===== config.mk =====
export PLATFORM = asap7
export DESIGN_NAME = input_debouncer
export DESIGN_NICKNAME = d
export VERILOG_FILES = /design/src/rtl/input_debouncer_pkg.sv /design/src/rtl/input_debouncer_sync_2ff.sv /design/src/rtl/input_debouncer.sv
export SDC_FILE = /design/constraint.sdc
export NUM_CORES = 1
export LEC_CHECK = 0
export ABC_CLOCK_PERIOD_IN_PS = 120
export BUFFER_PORTS_ARGS = -buffer_cell BUFx2_ASAP7_75t_R
export CAP_MARGIN = 20
export CORE_MARGIN = 2
export CORE_UTILIZATION = 30
export CORNER = BC
export CTS_CLUSTER_SIZE = 16
export DETAILED_ROUTE_END_ITERATION = 8
export PLACE_DENSITY_LB_ADDON = 0.2
export SYNTH_ARGS = -nofsm -noshare
export SYNTH_HDL_FRONTEND = slang
export SYNTH_SLANG_ARGS = --single-unit

===== constraint.sdc =====
# times in ps, capacitances in fF
create_clock -name CLK -period 120 [get_ports CLK]
set_input_delay 12 -clock CLK [delete_from_list [all_inputs] [get_ports CLK]]
set_output_delay 12 -clock CLK [all_outputs]
set_load 1 [all_outputs]

===== src/rtl/input_debouncer_pkg.sv =====
// Shared constants for the input debouncer.
// State encoding and default qualification length.
package input_debouncer_pkg;
  typedef logic [1:0] state_t;
  localparam state_t LOW_STABLE  = 2'b00;
  localparam state_t WAIT_HIGH   = 2'b01;
  localparam state_t HIGH_STABLE = 2'b10;
  localparam state_t WAIT_LOW    = 2'b11;
  localparam int DB_COUNT_DEF = 8;
endpackage


===== src/rtl/input_debouncer_sync_2ff.sv =====
// Two-flop synchronizer for asynchronous pad inputs.
// Reusable on any single-bit level crossing into CLK.
module sync_2ff (
  input  logic CLK,
  input  logic RST,
  input  logic D,
  output logic Q
);
  logic r_s1;
  logic r_s2;

  always_ff @(posedge CLK or negedge RST) begin
    if (!RST) begin
      r_s1 <= 1'b0;
      r_s2 <= 1'b0;
    end else begin
      r_s1 <= D;
      r_s2 <= r_s1;
    end
  end

  assign Q = r_s2;
endmodule


===== src/rtl/input_debouncer.sv =====
// Switch debouncer: synchronize, qualify DB_COUNT stable samples,
// then emit a registered clean level plus edge strobes.
module input_debouncer
  import input_debouncer_pkg::*;
#(
  parameter int DB_COUNT = DB_COUNT_DEF,
  parameter int CNT_W    = 8
) (
  input  logic CLK,
  input  logic RST,
  input  logic Raw_In,
  output logic In1_Clean,
  output logic Rise_Pulse,
  output logic Fall_Pulse,
  output logic Busy
);
  localparam logic [CNT_W-1:0] CNT_MAX = CNT_W'(DB_COUNT - 1);

  logic             w_s2;
  state_t           r_state;
  state_t           w_state_nxt;
  logic [CNT_W-1:0] r_cnt;
  logic [CNT_W-1:0] w_cnt_nxt;
  logic             r_clean;
  logic             r_rise;
  logic             r_fall;
  logic             r_busy;
  logic             w_clean;
  logic             w_rise;
  logic             w_fall;
  logic             w_busy;

  sync_2ff u_sync (
    .CLK (CLK),
    .RST (RST),
    .D   (Raw_In),
    .Q   (w_s2)
  );

  always_ff @(posedge CLK or negedge RST) begin
    if (!RST) begin
      r_state <= LOW_STABLE;
      r_cnt   <= '0;
      r_clean <= 1'b0;
      r_rise  <= 1'b0;
      r_fall  <= 1'b0;
      r_busy  <= 1'b0;
    end else begin
      r_state <= w_state_nxt;
      r_cnt   <= w_cnt_nxt;
      r_clean <= w_clean;
      r_rise  <= w_rise;
      r_fall  <= w_fall;
      r_busy  <= w_busy;
    end
  end

  // cnt only advances below CNT_MAX, so it can never wrap
  always_comb begin
    w_state_nxt = r_state;
    w_cnt_nxt   = r_cnt;
    case (r_state)
      LOW_STABLE: begin
        if (w_s2) begin
          w_state_nxt = WAIT_HIGH;
          w_cnt_nxt   = '0;
        end
      end
      WAIT_HIGH: begin
        if (!w_s2) begin
          w_state_nxt = LOW_STABLE;
          w_cnt_nxt   = '0;
        end else if (r_cnt >= CNT_MAX) begin
          w_state_nxt = HIGH_STABLE;
          w_cnt_nxt   = '0;
        end else begin
          w_cnt_nxt = r_cnt + 1'b1;
        end
      end
      HIGH_STABLE: begin
        if (!w_s2) begin
          w_state_nxt = WAIT_LOW;
          w_cnt_nxt   = '0;
        end
      end
      WAIT_LOW: begin
        if (w_s2) begin
          w_state_nxt = HIGH_STABLE;
          w_cnt_nxt   = '0;
        end else if (r_cnt >= CNT_MAX) begin
          w_state_nxt = LOW_STABLE;
          w_cnt_nxt   = '0;
        end else begin
          w_cnt_nxt = r_cnt + 1'b1;
        end
      end
      default: begin
        w_state_nxt = LOW_STABLE;
        w_cnt_nxt   = '0;
      end
    endcase
  end

  // Outputs are precomputed from the next state and registered
  always_comb begin
    w_clean = 1'b0;
    w_busy  = 1'b0;
    w_rise  = (r_state == WAIT_HIGH)
           && (w_state_nxt == HIGH_STABLE);
    w_fall  = (r_state == WAIT_LOW)
           && (w_state_nxt == LOW_STABLE);
    case (w_state_nxt)
      LOW_STABLE:  w_clean = 1'b0;
      WAIT_HIGH:   w_busy  = 1'b1;
      HIGH_STABLE: w_clean = 1'b1;
      WAIT_LOW: begin
        w_clean = 1'b1;
        w_busy  = 1'b1;
      end
      default: begin
        w_clean = 1'b0;
        w_busy  = 1'b0;
      end
    endcase
  end

  assign In1_Clean  = r_clean;
  assign Rise_Pulse = r_rise;
  assign Fall_Pulse = r_fall;
  assign Busy       = r_busy;
endmodule


===== asap7_excerpts/config.mk =====
# Excerpt of asap7/config.mk
# The design's config.mk overrides what is set with ?=.
export DONT_USE_CELLS          = *x1p*_ASAP7* *xp*_ASAP7*
export DONT_USE_CELLS          += SDF* ICG*
export IO_PLACER_H             ?= M4
export IO_PLACER_V             ?= M5
export PLACE_DENSITY ?= 0.60
export MIN_ROUTING_LAYER       ?= M2
export MIN_CLK_ROUTING_LAYER   ?= M4
export MAX_ROUTING_LAYER       ?= M7

===== asap7_excerpts/tech.lef =====
# Excerpt of asap7/lef/asap7_tech_1x_201209.lef
LAYER M1
  TYPE ROUTING ;
  DIRECTION VERTICAL ;
  PITCH 0.036 ;
  WIDTH 0.018 ;
END M1
LAYER M2
  TYPE ROUTING ;
  DIRECTION HORIZONTAL ;
  WIDTH 0.018 ;
  PITCH 0.045 0.036 ;
END M2
LAYER M3
  TYPE ROUTING ;
  DIRECTION VERTICAL ;
  PITCH 0.036 ;
  WIDTH 0.018 ;
END M3
LAYER M4
  TYPE ROUTING ;
  DIRECTION HORIZONTAL ;
  PITCH 0.048 ;
  WIDTH 0.024 ;
END M4
LAYER M5
  TYPE ROUTING ;
  DIRECTION VERTICAL ;
  PITCH 0.048 ;
  WIDTH 0.024 ;
END M5
LAYER M6
  TYPE ROUTING ;
  DIRECTION HORIZONTAL ;
  PITCH 0.064 ;
  WIDTH 0.032 ;
END M6
LAYER M7
  TYPE ROUTING ;
  DIRECTION VERTICAL ;
  PITCH 0.064 ;
  WIDTH 0.032 ;
  TYPE ROUTING ;
  DIRECTION VERTICAL ;
END M7
# Excerpt of asap7/lef/asap7sc7p5t_28_R_1x_220121a.lef
SITE asap7sc7p5t
  CLASS CORE ;
  SIZE 0.054 BY 0.270 ;
END asap7sc7p5t

===== asap7_excerpts/setRC.tcl =====
# Excerpt of asap7/setRC.tcl
# Resistance in kohm and capacitance in fF, per um of wire. Final timing uses extracted values instead.
set_layer_rc -layer M2 -resistance 4.62311E-02 -capacitance 1.84542E-01
set_layer_rc -layer M3 -resistance 3.63251E-02 -capacitance 1.53955E-01
set_layer_rc -layer M4 -resistance 2.03083E-02 -capacitance 1.89434E-01
set_layer_rc -layer M5 -resistance 1.93005E-02 -capacitance 1.71593E-01
set_layer_rc -layer M6 -resistance 1.18619E-02 -capacitance 1.76146E-01
set_layer_rc -layer M7 -resistance 1.25311E-02 -capacitance 1.47030E-01
set_wire_rc -signal -resistance 3.23151E-02 -capacitance 1.73323E-01
set_wire_rc -clock -resistance 5.13971E-02 -capacitance 1.44549E-01

===== asap7_excerpts/cells.lib =====
/* An excerpt, not the whole library; the values are those that the flow read. Cells: for some kinds
   of gate, the type with the most instances after synthesis of the first run. It also covers part
   of the worst setup path after layout of the first run. Delay tables are given for some arcs of
   that path, cut to the rows and columns near its slews and loads. Of an arc's conditions, only
   those that set its delay on the path are kept. The other tables are samples, cut to their first
   index points. Units and nominal conditions, the same in each file, are given once. Everything
   else is left out. */
/* asap7/lib/NLDM/asap7sc7p5t_INVBUF_RVT_FF_nldm_220122.lib.gz */
library (asap7sc7p5t_INVBUF_RVT_FF_nldm_211120) {
  delay_model : table_lookup;
  capacitive_load_unit (1,ff);
  leakage_power_unit : "1pW";
  time_unit : "1ps";
  voltage_unit : "1V";
  nom_temperature : 0;
  nom_voltage : 0.77;
  operating_conditions (PVT_0P77V_0C) {
    process : 1;
    temperature : 0;
    voltage : 0.77;
  }
  cell (INVx1_ASAP7_75t_R) {
    area : 0.04374;
    leakage_power () {
      value : 32.6162;
    }
    pin (Y) {
      direction : output;
      function : "!A";
      max_capacitance : 46.08;
    }
    pin (A) {
      direction : input;
      capacitance : 0.683716;
      rise_capacitance : 0.683678;
      fall_capacitance : 0.683716;
    }
  }
}
/* asap7/lib/NLDM/asap7sc7p5t_SIMPLE_RVT_FF_nldm_211120.lib.gz */
library (asap7sc7p5t_SIMPLE_RVT_FF_nldm_250407) {
  lu_table_template (delay_template_7x7) {
    variable_1 : input_net_transition;
    variable_2 : total_output_net_capacitance;
  }
  power_lut_template (power_template_7x7) {
    variable_1 : input_transition_time;
    variable_2 : total_output_net_capacitance;
  }
  cell (AND3x1_ASAP7_75t_R) {
    area : 0.08748;
    cell_leakage_power : 64.4823;
    leakage_power () {
      value : 64.4823;
    }
    pin (Y) {
      direction : output;
      function : "(A * B * C)";
      max_capacitance : 46.08;
    }
    pin (A) {
      direction : input;
      capacitance : 0.653322;
      rise_capacitance : 0.652422;
      fall_capacitance : 0.653322;
    }
    pin (B) {
      direction : input;
      capacitance : 0.612447;
      rise_capacitance : 0.612447;
      fall_capacitance : 0.601276;
    }
    pin (C) {
      direction : input;
      capacitance : 0.645417;
      rise_capacitance : 0.645417;
      fall_capacitance : 0.633478;
    }
  }
  cell (NAND2x1_ASAP7_75t_R) {
    area : 0.08748;
    pin (Y) {
      direction : output;
      function : "(!A) + (!B)";
      max_capacitance : 46.08;
      timing () {
        related_pin : "B";
        timing_sense : negative_unate;
        timing_type : combinational;
        cell_rise (delay_template_7x7) {
          index_1 ("10, 20, 40");
          index_2 ("0.72, 1.44, 2.88");
          values ( \
            "7.80387, 9.91639, 13.8902", \
            "10.0462, 12.84, 17.2648", \
            "13.3297, 16.99, 22.7989" \
          );
        }
      }
    }
    pin (A) {
      direction : input;
      capacitance : 1.07898;
      rise_capacitance : 1.07898;
      fall_capacitance : 1.04531;
    }
    pin (B) {
      direction : input;
      capacitance : 1.08055;
      rise_capacitance : 1.07894;
      fall_capacitance : 1.08055;
    }
  }
  cell (OR3x4_ASAP7_75t_R) {
    area : 0.13122;
    cell_leakage_power : 202.066;
    leakage_power () {
      value : 202.066;
    }
    pin (Y) {
      direction : output;
      function : "(A) + (B) + (C)";
      max_capacitance : 184.32;
      timing () {
        related_pin : "C";
        timing_sense : positive_unate;
        timing_type : combinational;
        cell_fall (delay_template_7x7) {
          index_1 ("10, 20");
          index_2 ("2.88, 5.76");
          values ( \
            "35.1063, 38.4922", \
            "36.7885, 40.1743" \
          );
        }
      }
    }
    pin (A) {
      direction : input;
      capacitance : 0.654447;
      rise_capacitance : 0.654447;
      fall_capacitance : 0.653535;
    }
    pin (B) {
      direction : input;
      capacitance : 0.61331;
      rise_capacitance : 0.601332;
      fall_capacitance : 0.61331;
    }
    pin (C) {
      direction : input;
      capacitance : 0.642274;
      rise_capacitance : 0.629665;
      fall_capacitance : 0.642274;
    }
  }
  cell (XNOR2x2_ASAP7_75t_R) {
    area : 0.16038;
    cell_leakage_power : 154.365;
    leakage_power () {
      value : 154.365;
    }
    pin (Y) {
      direction : output;
      function : "(A * B) + (!A * !B)";
      max_capacitance : 92.16;
      internal_power () {
        related_pin : "B";
        rise_power (power_template_7x7) {
          index_1 ("5, 10");
          index_2 ("1.44, 2.88");
          values ( \
            "1.28126, 1.30148", \
            "1.26902, 1.28803" \
          );
        }
      }
    }
    pin (A) {
      direction : input;
      capacitance : 1.08224;
      rise_capacitance : 1.07583;
      fall_capacitance : 1.08224;
    }
    pin (B) {
      direction : input;
      capacitance : 1.01434;
      rise_capacitance : 1.01434;
      fall_capacitance : 0.918217;
    }
  }
  cell (XOR2x2_ASAP7_75t_R) {
    area : 0.16038;
    pin (Y) {
      direction : output;
      function : "(A * !B) + (!A * B)";
      max_capacitance : 92.16;
      timing () {
        related_pin : "A";
        timing_sense : positive_unate;
        timing_type : combinational;
        when : "!B";
        cell_fall (delay_template_7x7) {
          index_1 ("20, 40, 80");
          index_2 ("2.88, 5.76");
          values ( \
            "26.0325, 30.2648", \
            "31.5017, 35.8033", \
            "39.239, 43.6695" \
          );
        }
      }
    }
    pin (A) {
      direction : input;
      capacitance : 0.995826;
      rise_capacitance : 0.918719;
      fall_capacitance : 0.995826;
    }
    pin (B) {
      direction : input;
      capacitance : 1.08174;
      rise_capacitance : 1.08174;
      fall_capacitance : 1.0752;
    }
  }
}
/* asap7/lib/NLDM/asap7sc7p5t_SEQ_RVT_FF_nldm_220123.lib */
library (asap7sc7p5t_SEQ_RVT_FF_nldm_220123) {
  lu_table_template (delay_template_7x7) {
    variable_1 : input_net_transition;
    variable_2 : total_output_net_capacitance;
  }
  power_lut_template (passive_power_template_7x1) {
    variable_1 : input_transition_time;
  }
  cell (DFFASRHQNx1_ASAP7_75t_R) {
    area : 0.37908;
    leakage_power () {
      value : 190.671;
    }
    pin (QN) {
      direction : output;
      function : "IQN";
      max_capacitance : 46.08;
      timing () {
        related_pin : "CLK";
        timing_sense : non_unate;
        timing_type : rising_edge;
        cell_fall (delay_template_7x7) {
          index_1 ("10, 20, 40");
          index_2 ("1.44, 2.88");
          values ( \
            "41.9779, 48.2945", \
            "44.7739, 51.0991", \
            "48.9207, 55.2367" \
          );
        }
      }
    }
    pin (CLK) {
      direction : input;
      capacitance : 0.503152;
      rise_capacitance : 0.503152;
      fall_capacitance : 0.502958;
      internal_power () {
        when : "(!D * !RESETN * !SETN * !QN)";
        rise_power (passive_power_template_7x1) {
          index_1 ("5, 10, 20");
          values ( \
            "0.3345, 0.32966, 0.324972" \
          );
        }
      }
    }
    pin (D) {
      direction : input;
      capacitance : 0.623429;
      rise_capacitance : 0.623429;
      fall_capacitance : 0.620511;
    }
    pin (RESETN) {
      direction : input;
      capacitance : 0.802909;
      rise_capacitance : 0.802909;
      fall_capacitance : 0.800303;
    }
    pin (SETN) {
      direction : input;
      capacitance : 1.16446;
      rise_capacitance : 1.16211;
      fall_capacitance : 1.16446;
    }
    ff (IQN,IQNN) {
      clear : "!SETN";
      clocked_on : "CLK";
      next_state : "!D";
      preset : "!RESETN";
    }
  }
}

* Word level (Yosys, flattened, before mapping)
Index checks and enable logic that the tools add are counted.
** Storage, ports and cells
- Register bits :: 16
- Bits of input ports :: 3
- Output and inout bits :: 4
** Operators by class
- $add $sub $neg :: 1
- Magnitude comparators :: 1
- Equal/unequal tests :: 8
- Mux-type cells :: 15
- Reduce and logical (&&, ||, !) cells :: 7
** Operators by type and width (number)
- $mux 8 :: 5
- $pmux 8 s4 :: 1
- $mux 2 :: 6
- $add 8x1->8 const B :: 1
- $eq 2x2->1 const B :: 4
- $ge 8x3->1 const B :: 1
- $pmux 2 s4 :: 1
- $eq 2x1->1 const B :: 2
- $logic_not 2->1 :: 2
- $reduce_or 2->1 :: 2
- $logic_and 1x1->1 :: 2
- $mux 1 :: 2
- $ne 2x1->1 const B :: 1
- $ne 2x2->1 const B :: 1
- $reduce_and 2->1 :: 1

* Longest topological paths before layout
Gate-level depths: netlist of the first run.
- Depth after elaboration :: 7
- Depth in mapped cells :: 3

* Hierarchy
Synthesis of the first run repeated with hierarchy kept, for this count alone.
** Unflattened totals
- Cell total of the unflattened synthesis :: 40
- Area, all modules :: 5.774 um^2
** By module, submodules not included
- input_debouncer :: times used 1, cells each 35, area an instance 4.826 um^2
- sync_2ff :: times used 1, cells each 5, area an instance 0.948 um^2

* Worst setup path after synthesis of the first run
OpenSTA, ideal clock, no wires.
- Path kind :: register -> register
- From :: register u_sync.r_s2 (netlist: u_sync.Q)
- To :: register r_cnt[1]
- Arrival :: 118.6 ps
- Data required time :: 105.0 ps
- Path slack :: -13.6 ps
- Stages on the path, launching flop included :: 4
- Buffers on the path :: 0
- Period minus slack after synthesis :: 133.6 ps
- Cell sequence :: DFFASRHQNx1 -> XOR2x2 -> OR3x4 -> NAND2x1
** Between the ends
- Longest elaborated chain between the ends :: 2
- Elaborated cells between the ends (all ways) :: 6
- Those cells by class :: 2 x eq/ne; 3 x mux; 1 x reduce/logical
** Ends and longest elaborated chain
- start: declaration :: line input_debouncer_sync_2ff.sv:10 : logic r_s2;
- start signal: assignment :: line input_debouncer_sync_2ff.sv:18 : r_s2 <= r_s1;
- $mux 8, or another cell as far along :: line input_debouncer.sv:87 : if (w_s2) begin
- $pmux 8 s4 / $reduce_and 2->1 (equally long branches)
- end signal: assignment :: line input_debouncer.sv:50 : r_cnt <= w_cnt_nxt;
- end: declaration :: line input_debouncer.sv:22 : logic [CNT_W-1:0] r_cnt;
Several ways; a longest one is shown, not always the timed one.
A chain may end at the register's enable or synchronous reset.

* The excerpt's cells in the synthesized netlist of the first run
** Instances and area
- DFFASRHQNx1 :: number 9, total area 3.412 um^2
- INVx1 :: number 6, total area 0.262 um^2
- AND3x1 :: number 3, total area 0.262 um^2
- XNOR2x2 :: number 2, total area 0.321 um^2
- OR3x4 :: number 2, total area 0.262 um^2
- NAND2x1 :: number 2, total area 0.175 um^2
- XOR2x2 :: number 1, total area 0.160 um^2
- other types (12) :: number 14, total area 1.283 um^2
- all cells :: number 39, total area 6.138 um^2

* Cell delays on the worst setup path of the routed design of the first run
With extracted wires. A load is pins plus wire; the timer also models wire resistance, so a delay can differ from the table's value at that load.
** Launch
- Path kind :: register -> register
- Launch clock arrival :: 28.7 ps
** Arcs
- DFFASRHQNx1 :: pins CLK->QN, edges rise->fall, input wire delay 0.0 ps, slew at the input 13.5 ps, fanout 3, load capacitance 2.88 fF, arc delay 49.1 ps, output arrival 77.8 ps
- XOR2x2 :: pins A->Y, edges fall->fall, input wire delay 0.2 ps, slew at the input 27.2 ps, fanout 5, load capacitance 3.34 fF, arc delay 28.6 ps, output arrival 106.7 ps
- OR3x4 :: pins C->Y, edges fall->fall, input wire delay 0.2 ps, slew at the input 13.8 ps, fanout 1, load capacitance 1.37 fF, arc delay 33.9 ps, output arrival 140.8 ps
- NAND2x1 :: pins B->Y, edges fall->rise, input wire delay 0.1 ps, slew at the input 12.0 ps, fanout 1, load capacitance 0.70 fF, arc delay 8.2 ps, output arrival 149.1 ps
** End of the path
- Arrival :: 149.2 ps
- Data required time :: 135.4 ps
- Path slack :: -13.8 ps

==> results of run 1 <==
through the flow:
step	std cells	hold WS (ps)
3_3_place_gp	92	13.2
3_5_place_dp	92	13.2
2_1_floorplan	47	-4.90
6_report	102	3.06
5_1_grt	102	2.65
4_1_cts	101	3.42
cell usage in the layout, fill, tap and decap left out, types with 2 or more instances in the layout:
cell type / n
AND2x2: 2
AND3x1: 3
BUFx2: 12
BUFx3: 10
DFFASRHQNx1: 9
INVx1: 5
INVx2: 2
NAND2x1: 2
NOR2x1: 2
OR3x4: 2
TIEHIx1: 9
XNOR2x2: 2
worst max-delay path by stage:
stage	endpoint	depth (start not counted)	slack (ps)
after floorplan	r_cnt[2]	3	-12
final	r_cnt[1]	3	-14
after CTS	r_cnt[1]	3	-14
after global routing	r_cnt[2]	3	-16
after detailed placement	r_cnt[2]	3	-12
after global placement	r_cnt[2]	3	-12
flip-flops by register name, summed over array words and instances (netlist names):
name,flops
Rise_Pulse,1
r_cnt,3
Fall_Pulse,1
In1_Clean,1
u_sync.Q,1
r_state,1
u_sync.r_s1,1
logic make-up after synthesis:
family | synth area share, %
AOI/OAI and AO/OA | 5.46
xor gates and xnor gates | 7.84
DFF | 55.6
and+or+nand+nor | 25.2
buffers and inverters | 5.23
other | 0.713
area by class of cell:
cell class | instances | area [um^2] | area share [%]
tie cells | 9 | 0.394 | 4.22
repair buffers | 19 | 1.60 | 17.2
multi-input cells | 22 | 2.36 | 25.3
inverters | 7 | 0.335 | 3.59
flip-flops and latches | 9 | 3.41 | 36.6
well taps | 32 | 0.933 | 10.0
clock buffers | 4 | 0.292 | 3.13
report_power, final:
part           switching, uW  total, uW  internal, uW
clock                   41.1       85.2          44.1
sequential              5.14       83.9          78.8
combinational           16.0       37.0          21.0
total                   62.3        206           144
layer usage:
metal	up-vias	track usage, %
M7	-	0
M6	0	0
M5	0	1.59
M4	7	1.80
M3	20	3.22
M2	234	3.79
M1	176	-
worst register-to-register path: stages (launching register included):
cell and delay (ps):
DFFASRHQNx1 49, XOR2x2 29, OR3x4 34, NAND2x1 8
synthesized netlist by cell type, drive strengths merged:
library cell	instances
INV	7
TIEHI	1
AND3	3
OAI21	1
OR3	4
OA211	1
NOR2	2
XOR2	1
AND2	2
OR2	1
XNOR2	2
OA21	1
AND4	1
OR4	1
DFFASRHQN	9
NAND2	2
what timing repair did:
item,in CTS,in global routing
resized for setup,3,1
cloned,0,0
hold buffers,4,0
setup endpoints to repair,6,8
endpoints found under the hold margin,10,0
setup buffers,1,1
pin swaps,7,4
==> results.py, run 1 <==
metrics = {
    "worst_hold_path": {
        "hp-class": "in2async",
    },
    "flow_run": {
        "max-cap-violations": 0,
    },
    "sta": {
        "tightest_slew_ps": 39.4,
        "layout_min_cycle_time_ps": 134,
        "max-slew-margin-rel_pct": 87.7,
        "grt_setup_unrepaired": "true",
        "slew_violations": 0,
        "fmax_mhz": 7480,
        "finalSetupTns_ps": -70.5,
        "finalWorstSetupSlack_ps": -13.8,
        "clock_skew_ps": 1.42,
        "post-route-period-util_pct": 111,
        "setup_violations": 8,
        "hold_viol_final": 0,
    },
    "yosys": {
        "synth.top_cell.area_share_pct": 55.6,
        "yosysUniqueCellTypes": 19,
        "netlist_instances": 39,
        "yosysWarnings": 1,
        "syn-cell-area_um2": 6.14,
        "synth_seq_area_share_pct": 55.6,
        "syn_avg_cell_area_um2": 0.157,
        "yosys-top-cells-area": "DFFASRHQNx1 (56%), XNOR2x2 (5.2%), AND3x1 (4.3%), INVx1 (4.3%), OR3x4 (4.3%)",
        "ys_ff_latch": 9,
        "synth_top_cell_by_area": "DFFASRHQNx1",
    },
    "drt": {
        "drt-vias-per-instance": 4.28,
        "m4_length_um": 14,
        "wl_m2_um": 40,
        "wl_um": 106,
        "drc": 0,
        "m3WireLength_um": 44,
        "top_layer": "M5",
        "antenna_left": 0,
        "via_count": 437,
        "first_iter_violations": 7,
        "first_pass_iters": 2,
        "routedWlPerCell_um": 1.04,
    },
    "placement": {
        "place_area_um2": 8.47,
        "port_buffers": 6,
        "pre_cts_slack_ps": -11.7,
        "dpl.hpwl_um": 79.5,
        "routabilityCongestion": 0.498,
    },
    "die": {
        "die-area_um2": 72.6,
        "initial_core_util_pct": 32.1,
        "ios": 7,
        "die_y_um": 8.52,
        "core-area_um2": 19.1,
        "dieWidth_um": 8.52,
        "rows": 16,
    },
    "worst_setup_path": {
        "max_stage_delay_ps": 49,
        "r2r_slack_ps": -14,
        "startpoint": "In1_Clean",
        "arrival_ps": 149,
        "crit_chain": "XOR2x2 > OR3x4 > NAND2x1",
        "path_class": "reg2reg",
        "worstSetupEndpointType": "register",
        "critPathTopFamily": "flip-flops",
        "slowest_stage": "DFFASRHQNx1",
        "worst-path-buf-inv": 0,
        "crit_fanout": 5,
        "r2r-end": "r_cnt[1]",
        "r2r_start": "In1_Clean",
        "startpoint_type": "register",
        "reg2reg_depth": 3,
        "worst_ep_required_time_ps": 135,
    },
    "final_layout": {
        "area_growth_syn_to_layout_pct": 52.0,
        "final_layout_size_suffix_gt1_share_pct": 52.9,
        "fin_util_pct": 48.8,
        "num_antenna_cells": 0,
        "nets": 74,
        "num-fill-cells": 105,
        "post-route-cell-area_um2": 9.33,
    },
    "power": {
        "finalPower_uw": 206,
        "power_density_mw_per_mm2": 22100,
        "power.leakage_uw": 0.00484,
        "peakVddDrop_v": 0.00557,
    },
    "global_route": {
        "grt_overflow": 0,
        "grt_max_degree": 10,
        "track_usage_pct": 2.07,
        "grt_pass1_vias": 389,
        "grt_pass1_wl_um": 173,
    },
    "outcome": {
        "violations": "negative setup slack",
        "status": "finished with violations",
    },
    "cts": {
        "path_clk_slew_ps": 14,
        "htreeDepth": 1,
        "cts-root-buf": "BUFx2",
        "cts_tree": "done",
        "cts.sinks": 9,
        "clk_path_buf_depth": 2,
        "clk_latency_ps": 29,
        "cts_buffers": 3,
    },
}
(Power assumes the default switching activity.)
==> run 2: changes to the inputs <==
--- a/config.mk
+++ b/config.mk
@@ -8,11 +8,13 @@
 export ABC_CLOCK_PERIOD_IN_PS = 120
 export BUFFER_PORTS_ARGS = -buffer_cell BUFx2_ASAP7_75t_R
 export CAP_MARGIN = 20
-export CORE_MARGIN = 2
-export CORE_UTILIZATION = 30
+export CORE_AREA = 2 2 6.1 6.3
 export CORNER = BC
 export CTS_CLUSTER_SIZE = 16
 export DETAILED_ROUTE_END_ITERATION = 8
+export DIE_AREA = 0 0 8.1 8.3
+export GPL_TIMING_DRIVEN = 1
+export HOLD_SLACK_MARGIN = 5.0
 export PLACE_DENSITY_LB_ADDON = 0.2
 export SYNTH_ARGS = -nofsm -noshare
 export SYNTH_HDL_FRONTEND = slang
==> run 2 against run 1 <==
Effect of this change:
- the flow still finishes with violations (negative setup slack)
- clock skew up 0.60 ps
- sequential power fell by 1%
- power rose by 0.43%
- cell count did not move
- maximum frequency rose by 0.71%
- hold slack improved by 10 ps
- setup slack gained 0.94 ps
- combinational power rose by 5%
- register-to-register slack about the same
- sequential share of layout area shrank 0.17 points
- largest cell class unchanged
==> results.py, run 2 (synthesis gave the netlist of run 1 again) <==
metrics = {
    "final_layout": {
        "seq_area_um2": 3.41,
        "num-fill-cells": 97,
        "final_common_cell": "BUFx2",
        "area_growth_syn_to_layout_pct": 52.7,
        "num_antenna_cells": 0,
        "largest-register": "r_cnt",
        "fin_cells": 102,
        "layout_common_cells": "BUFx2 (14), BUFx3 (11), DFFASRHQNx1 (9), TIEHIx1 (9), INVx1 (5)",
        "largest_reg_flops": 3,
        "final_layout_size_suffix_gt1_share_pct": 54.2,
        "nets": 76,
        "multi_input_area_um2": 2.36,
    },
    "sta": {
        "finalSetupTns_ps": -68.0,
        "tightest_slew_ps": 36.7,
        "slew_violations": 0,
        "max-slew-margin-rel_pct": 88.5,
        "grt_setup_unrepaired": "true",
        "clock_skew_ps": 2.02,
        "hold_ws_ps": 13.3,
        "layout_min_cycle_time_ps": 133,
        "post-route-period-util_pct": 111,
        "setup_violations": 8,
        "finalWorstSetupSlack_ps": -12.8,
        "hold_viol_final": 0,
        "fmax_mhz": 7530,
    },
    "drt": {
        "wl_um": 100,
        "routedWlPerCell_um": 0.980,
        "first_iter_violations": 16,
        "drt-vias-per-instance": 4.23,
        "via_count": 431,
        "drc": 0,
        "antenna_left": 0,
        "first_pass_iters": 2,
    },
    "die": {
        "rows": 15,
        "initial_core_util_pct": 37.9,
        "core-area_um2": 16.2,
        "die_y_um": 8.30,
        "die-area_um2": 67.2,
        "dieWidth_um": 8.10,
        "ios": 7,
    },
    "worst_setup_path": {
        "startpoint_type": "register",
        "crit_chain": "XOR2x2 > AND4x2 > OR3x2",
        "crit_fanout": 5,
        "worstSetupEndpointType": "register",
        "reg2reg_depth": 3,
        "critPathTopFamily": "flip-flops",
        "r2r_slack_ps": -13,
        "max_stage_delay_ps": 50,
        "worst-path-buf-inv": 0,
        "startpoint": "u_sync.Q",
        "crit_end": "r_cnt[2]",
        "r2r_start": "u_sync.Q",
        "slowest_stage": "DFFASRHQNx1",
        "arrival_ps": 149,
        "cp.depth": 3,
        "worst_ep_required_time_ps": 136,
        "path_class": "reg2reg",
        "r2r-end": "r_cnt[2]",
    },
    "cts": {
        "clk_latency_ps": 29,
        "htreeDepth": 1,
        "cts_buffers": 3,
        "path_clk_slew_ps": 14,
        "cts.sinks": 9,
        "clk_path_buf_depth": 2,
        "cts-root-buf": "BUFx2",
        "cts_tree": "done",
    },
    "placement": {
        "pre_cts_slack_ps": -12.3,
        "port_buffers": 6,
        "dpl.hpwl_um": 77.3,
        "routabilityCongestion": 0.491,
        "place_inst": 88,
    },
    "global_route": {
        "track_usage_pct": 2.13,
        "grt_pass1_wl_um": 177,
        "grt_max_degree": 10,
        "grt_pass1_vias": 415,
        "grt_overflow": 0,
    },
    "outcome": {
        "violations": "negative setup slack",
        "status": "finished with violations",
    },
    "power": {
        "clkPwrFrac_pct": 41.1,
        "power.leakage_uw": 0.00479,
        "power_switching_uw": 62.2,
        "finalPower_uw": 207,
        "seqPwrFrac_pct": 40.1,
        "peakVddDrop_v": 0.00380,
        "p_int_uw": 145,
        "power_frac_comb_pct": 18.8,
        "switching_share_pct": 30.0,
        "power_density_mw_per_mm2": 22100,
    },
    "flow_run": {
        "max-cap-violations": 0,
    },
    "worst_hold_path": {
        "hp-class": "in2async",
    },
}
## run 2: power by group through the flow
stage | Sequential (uW) | Clock (uW) | Combinational, uW
3_3_place_gp | 85.5 | 0 | 29.6
4_1_cts | 83.1 | 85.8 | 37.0
3_5_place_dp | 85.5 | 0 | 29.7
5_1_grt | 83.4 | 91.8 | 40.8
2_1_floorplan | 86.5 | 0 | 17.9
6_report | 83.1 | 85.0 | 38.9
## run 2: per-stage QoR
step	instance area, um^2	util (%)
after global routing	9.37	57.9
final	9.37	57.9
after floorplan	6.49	-
after global placement	8.24	50.9
after detailed placement	8.24	50.9
after CTS	9.19	56.8
## run 2: repair_timing
item	CTS	global route
hold buffers	6	0
setup buffers	2	2
pin swaps	8	2
hold endpoints to repair	10	0
endpoints found under the setup margin	8	8
gates resized for setup	3	1
## run 2: worst register-to-register path, stage by stage, from the launching register on
cell	delay, ps
DFFASRHQNx1	50
XOR2x2	34
AND4x2	26
OR3x2	12
## run 2: how the worst min path moves through the flow
| stage | slack [ps] | endpoint | depth (start not counted) | start |
|---|---|---|---|---|
| after floorplan | -5 | Fall_Pulse | 0 | RST |
| after global placement | 13 | u_sync.r_s1 | 1 | Raw_In |
| after detailed placement | 13 | u_sync.r_s1 | 1 | Raw_In |
| after CTS | 15 | r_cnt[2] | 4 | RST |
| after global routing | 15 | r_cnt[2] | 4 | RST |
| final | 13 | r_cnt[2] | 4 | RST |
## run 2: cell type report
class | count | area share, %
Timing Repair Buffer | 21 | 18.0
Inverter | 7 | 3.73
Tie cell | 9 | 4.20
Clock buffer | 4 | 3.11
Tap cell | 30 | 9.33
Sequential cell | 9 | 36.4
Multi-Input combinational cell | 22 | 25.2
## run 2: metal layers
layer | GRT usage (%) | routed length, um
M4 | 1.32 | 10
M2 | 4.22 | 37
M6 | 0 | 0
M3 | 4.09 | 50
M7 | 0 | 0
M5 | 0.809 | 2
==> run 3: changes to the inputs <==
--- a/config.mk
+++ b/config.mk
@@ -5,15 +5,16 @@
 export SDC_FILE = /design/constraint.sdc
 export NUM_CORES = 1
 export LEC_CHECK = 0
-export ABC_CLOCK_PERIOD_IN_PS = 120
+export ABC_CLOCK_PERIOD_IN_PS = 170
 export BUFFER_PORTS_ARGS = -buffer_cell BUFx2_ASAP7_75t_R
 export CAP_MARGIN = 20
 export CORE_AREA = 2 2 6.1 6.3
 export CORNER = BC
+export CTS_BUF_LIST = BUFx2_ASAP7_75t_R
 export CTS_CLUSTER_SIZE = 16
 export DETAILED_ROUTE_END_ITERATION = 8
 export DIE_AREA = 0 0 8.1 8.3
-export GPL_TIMING_DRIVEN = 1
+export GPL_TIMING_DRIVEN = 0
 export HOLD_SLACK_MARGIN = 5.0
 export PLACE_DENSITY_LB_ADDON = 0.2
 export SYNTH_ARGS = -nofsm -noshare
==> constraint.sdc (replaced) <==
# times in ps, capacitances in fF
create_clock -name CLK -period 170 [get_ports CLK]
set_input_delay 17 -clock CLK [delete_from_list [all_inputs] [get_ports CLK]]
set_output_delay 17 -clock CLK [all_outputs]
set_load 1 [all_outputs]
==> run 3 against run 2 <==
Effect of this change:
- the flow now finishes without violations
- clock skew barely moved
- cell count fell by 11%
- non-clock buffer count fell by 11
- maximum frequency fell by 4.9%
- die area did not move
==> results.py, run 3 (synthesis gave the netlist of run 1 again) <==
metrics = {
    "global_route": {
        "grt_busiest_layer": "M3",
        "grt_pass1_wl_um": 168,
        "grt_max_degree": 10,
        "track_usage_pct": 2.08,
        "grt_overflow": 0,
        "grt_util_m2_pct": 3.66,
        "grt_pass1_vias": 379,
        "m4_usage_pct": 1.14,
        "grt_use_m3_pct": 4.22,
    },
    "drt": {
        "via_count": 404,
        "first_iter_violations": 14,
        "drc": 0,
        "drt-vias-per-instance": 4.44,
        "routedWlPerCell_um": 1.10,
        "first_pass_iters": 2,
        "wl_um": 100,
        "antenna_left": 0,
    },
    "sta": {
        "slew_violations": 0,
        "clock_skew_ps": 1.98,
        "setup_violations": 0,
        "fmax_mhz": 7160,
        "hold_viol_final": 0,
        "grt_setup_unrepaired": "false",
        "post-route-period-util_pct": 82.1,
        "tightest_slew_ps": 43.6,
        "layout_min_cycle_time_ps": 140,
        "finalSetupTns_ps": 0,
        "max-slew-margin-rel_pct": 86.4,
    },
    "cts": {
        "htreeDepth": 1,
        "cts_buffers": 3,
        "cts.sinks": 9,
        "clk_path_buf_depth": 2,
        "path_clk_slew_ps": 14,
        "cts_tree": "done",
        "cts_resized": 0,
        "cts-root-buf": "BUFx2",
        "hold_buffers": 4,
        "clk_latency_ps": 29,
        "cts_setup_buffers": 0,
    },
    "final_layout": {
        "largest_reg_flops": 3,
        "area_growth_syn_to_layout_pct": 36.6,
        "final_layout_size_suffix_gt1_share_pct": 44.3,
        "num_antenna_cells": 0,
        "seq_area_um2": 3.41,
        "nets": 65,
        "final_common_cell": "BUFx2",
        "layout_common_cells": "BUFx2 (14), DFFASRHQNx1 (9), TIEHIx1 (9)",
        "fin_cells": 91,
        "num-fill-cells": 77,
        "largest-register": "r_cnt",
        "multi_input_area_um2": 2.36,
    },
    "die": {
        "die_y_um": 8.30,
        "ios": 7,
        "core-area_um2": 16.2,
        "rows": 15,
        "initial_core_util_pct": 37.9,
        "dieWidth_um": 8.10,
        "die-area_um2": 67.2,
    },
    "worst_setup_path": {
        "crit_fanout": 5,
        "worstSetupEndpointType": "register",
        "path_class": "reg2reg",
        "r2r_start": "u_sync.Q",
        "startpoint": "u_sync.Q",
        "startpoint_type": "register",
        "arrival_ps": 155,
        "r2r_slack_ps": 30,
        "max_stage_delay_ps": 52,
        "crit_end": "r_cnt[1]",
        "slowest_stage": "DFFASRHQNx1",
        "reg2reg_depth": 3,
        "r2r-end": "r_cnt[1]",
        "worst_ep_required_time_ps": 185,
        "crit_chain": "XOR2x2 > OR3x4 > NAND2x1",
    },
    "placement": {
        "dpl.hpwl_um": 78.4,
        "port_buffers": 6,
        "place_inst": 83,
        "routabilityCongestion": 0.492,
    },
    "power": {
        "peakVddDrop_v": 0.00328,
        "power.leakage_uw": 0.00390,
        "power_density_mw_per_mm2": 16400,
    },
    "outcome": {
        "status": "complete, no violations",
    },
    "flow_run": {
        "max-cap-violations": 0,
    },
    "worst_hold_path": {
        "hp-class": "in2async",
    },
}
run 3: cell count changes in the layout (fill, tap and decap cells not counted), sizes merged:
cell	before	now
BUF	25	14
run 3: worst min path at each step:
stage,start,endpoint,slack (ps),cells past startpoint
2_1_floorplan,RST,Fall_Pulse,0.1,0
3_3_place_gp,Raw_In,u_sync.r_s1,18,1
3_5_place_dp,Raw_In,u_sync.r_s1,18,1
4_1_cts,RST,r_cnt[2],8,3
5_1_grt,RST,r_cnt[2],7,3
6_report,RST,r_cnt[2],8,3
run 3: final cells by class:
type | instances | area share, %
tap | 30 | 10.4
tie | 9 | 4.70
multi-input combinational | 22 | 28.2
sequential | 9 | 40.7
timing repair buffer | 10 | 8.70
inverter | 7 | 3.83
clock buffer | 4 | 3.48
run 3: critical path, delay by kind of cell (launching register included):
kind                      cells  cell delay, ps
DFF                           1              52
xor gates and xnor gates      1              30
and+or+nand+nor               2              44
run 3: routing by layer:
metal	part of all wire, %	routed length (um)	vias to the layer above
M1	-	-	158
M2	37	37	227
M3	50	50	15
M4	8.0	8	4
M5	3.0	3	0
M6	0	0	0
M7	0	0	-
run 3: power breakdown:
group | switching (uW) | internal, uW | leakage, uW
Sequential | 4.67 | 55.7 | 0.000968
Combinational | 9.00 | 9.45 | 0.00276
Clock | 28.0 | 31.1 | 0.000174
Total | 41.7 | 96.2 | 0.00390
run 3: through the flow:
stage	setup WS [ps]	hold slack [ps]	area (um^2)	utilization, %	power, uW
6_report	30.4	8.01	8.38	51.8	138
5_1_grt	27.9	7.01	8.38	51.8	145
4_1_cts	31.1	7.78	8.38	51.8	140
3_5_place_dp	31.7	18.2	7.80	48.2	78.1
3_3_place_gp	32.2	18.1	7.80	48.2	77.8
2_1_floorplan	36.4	0.0965	6.49	-	73.6
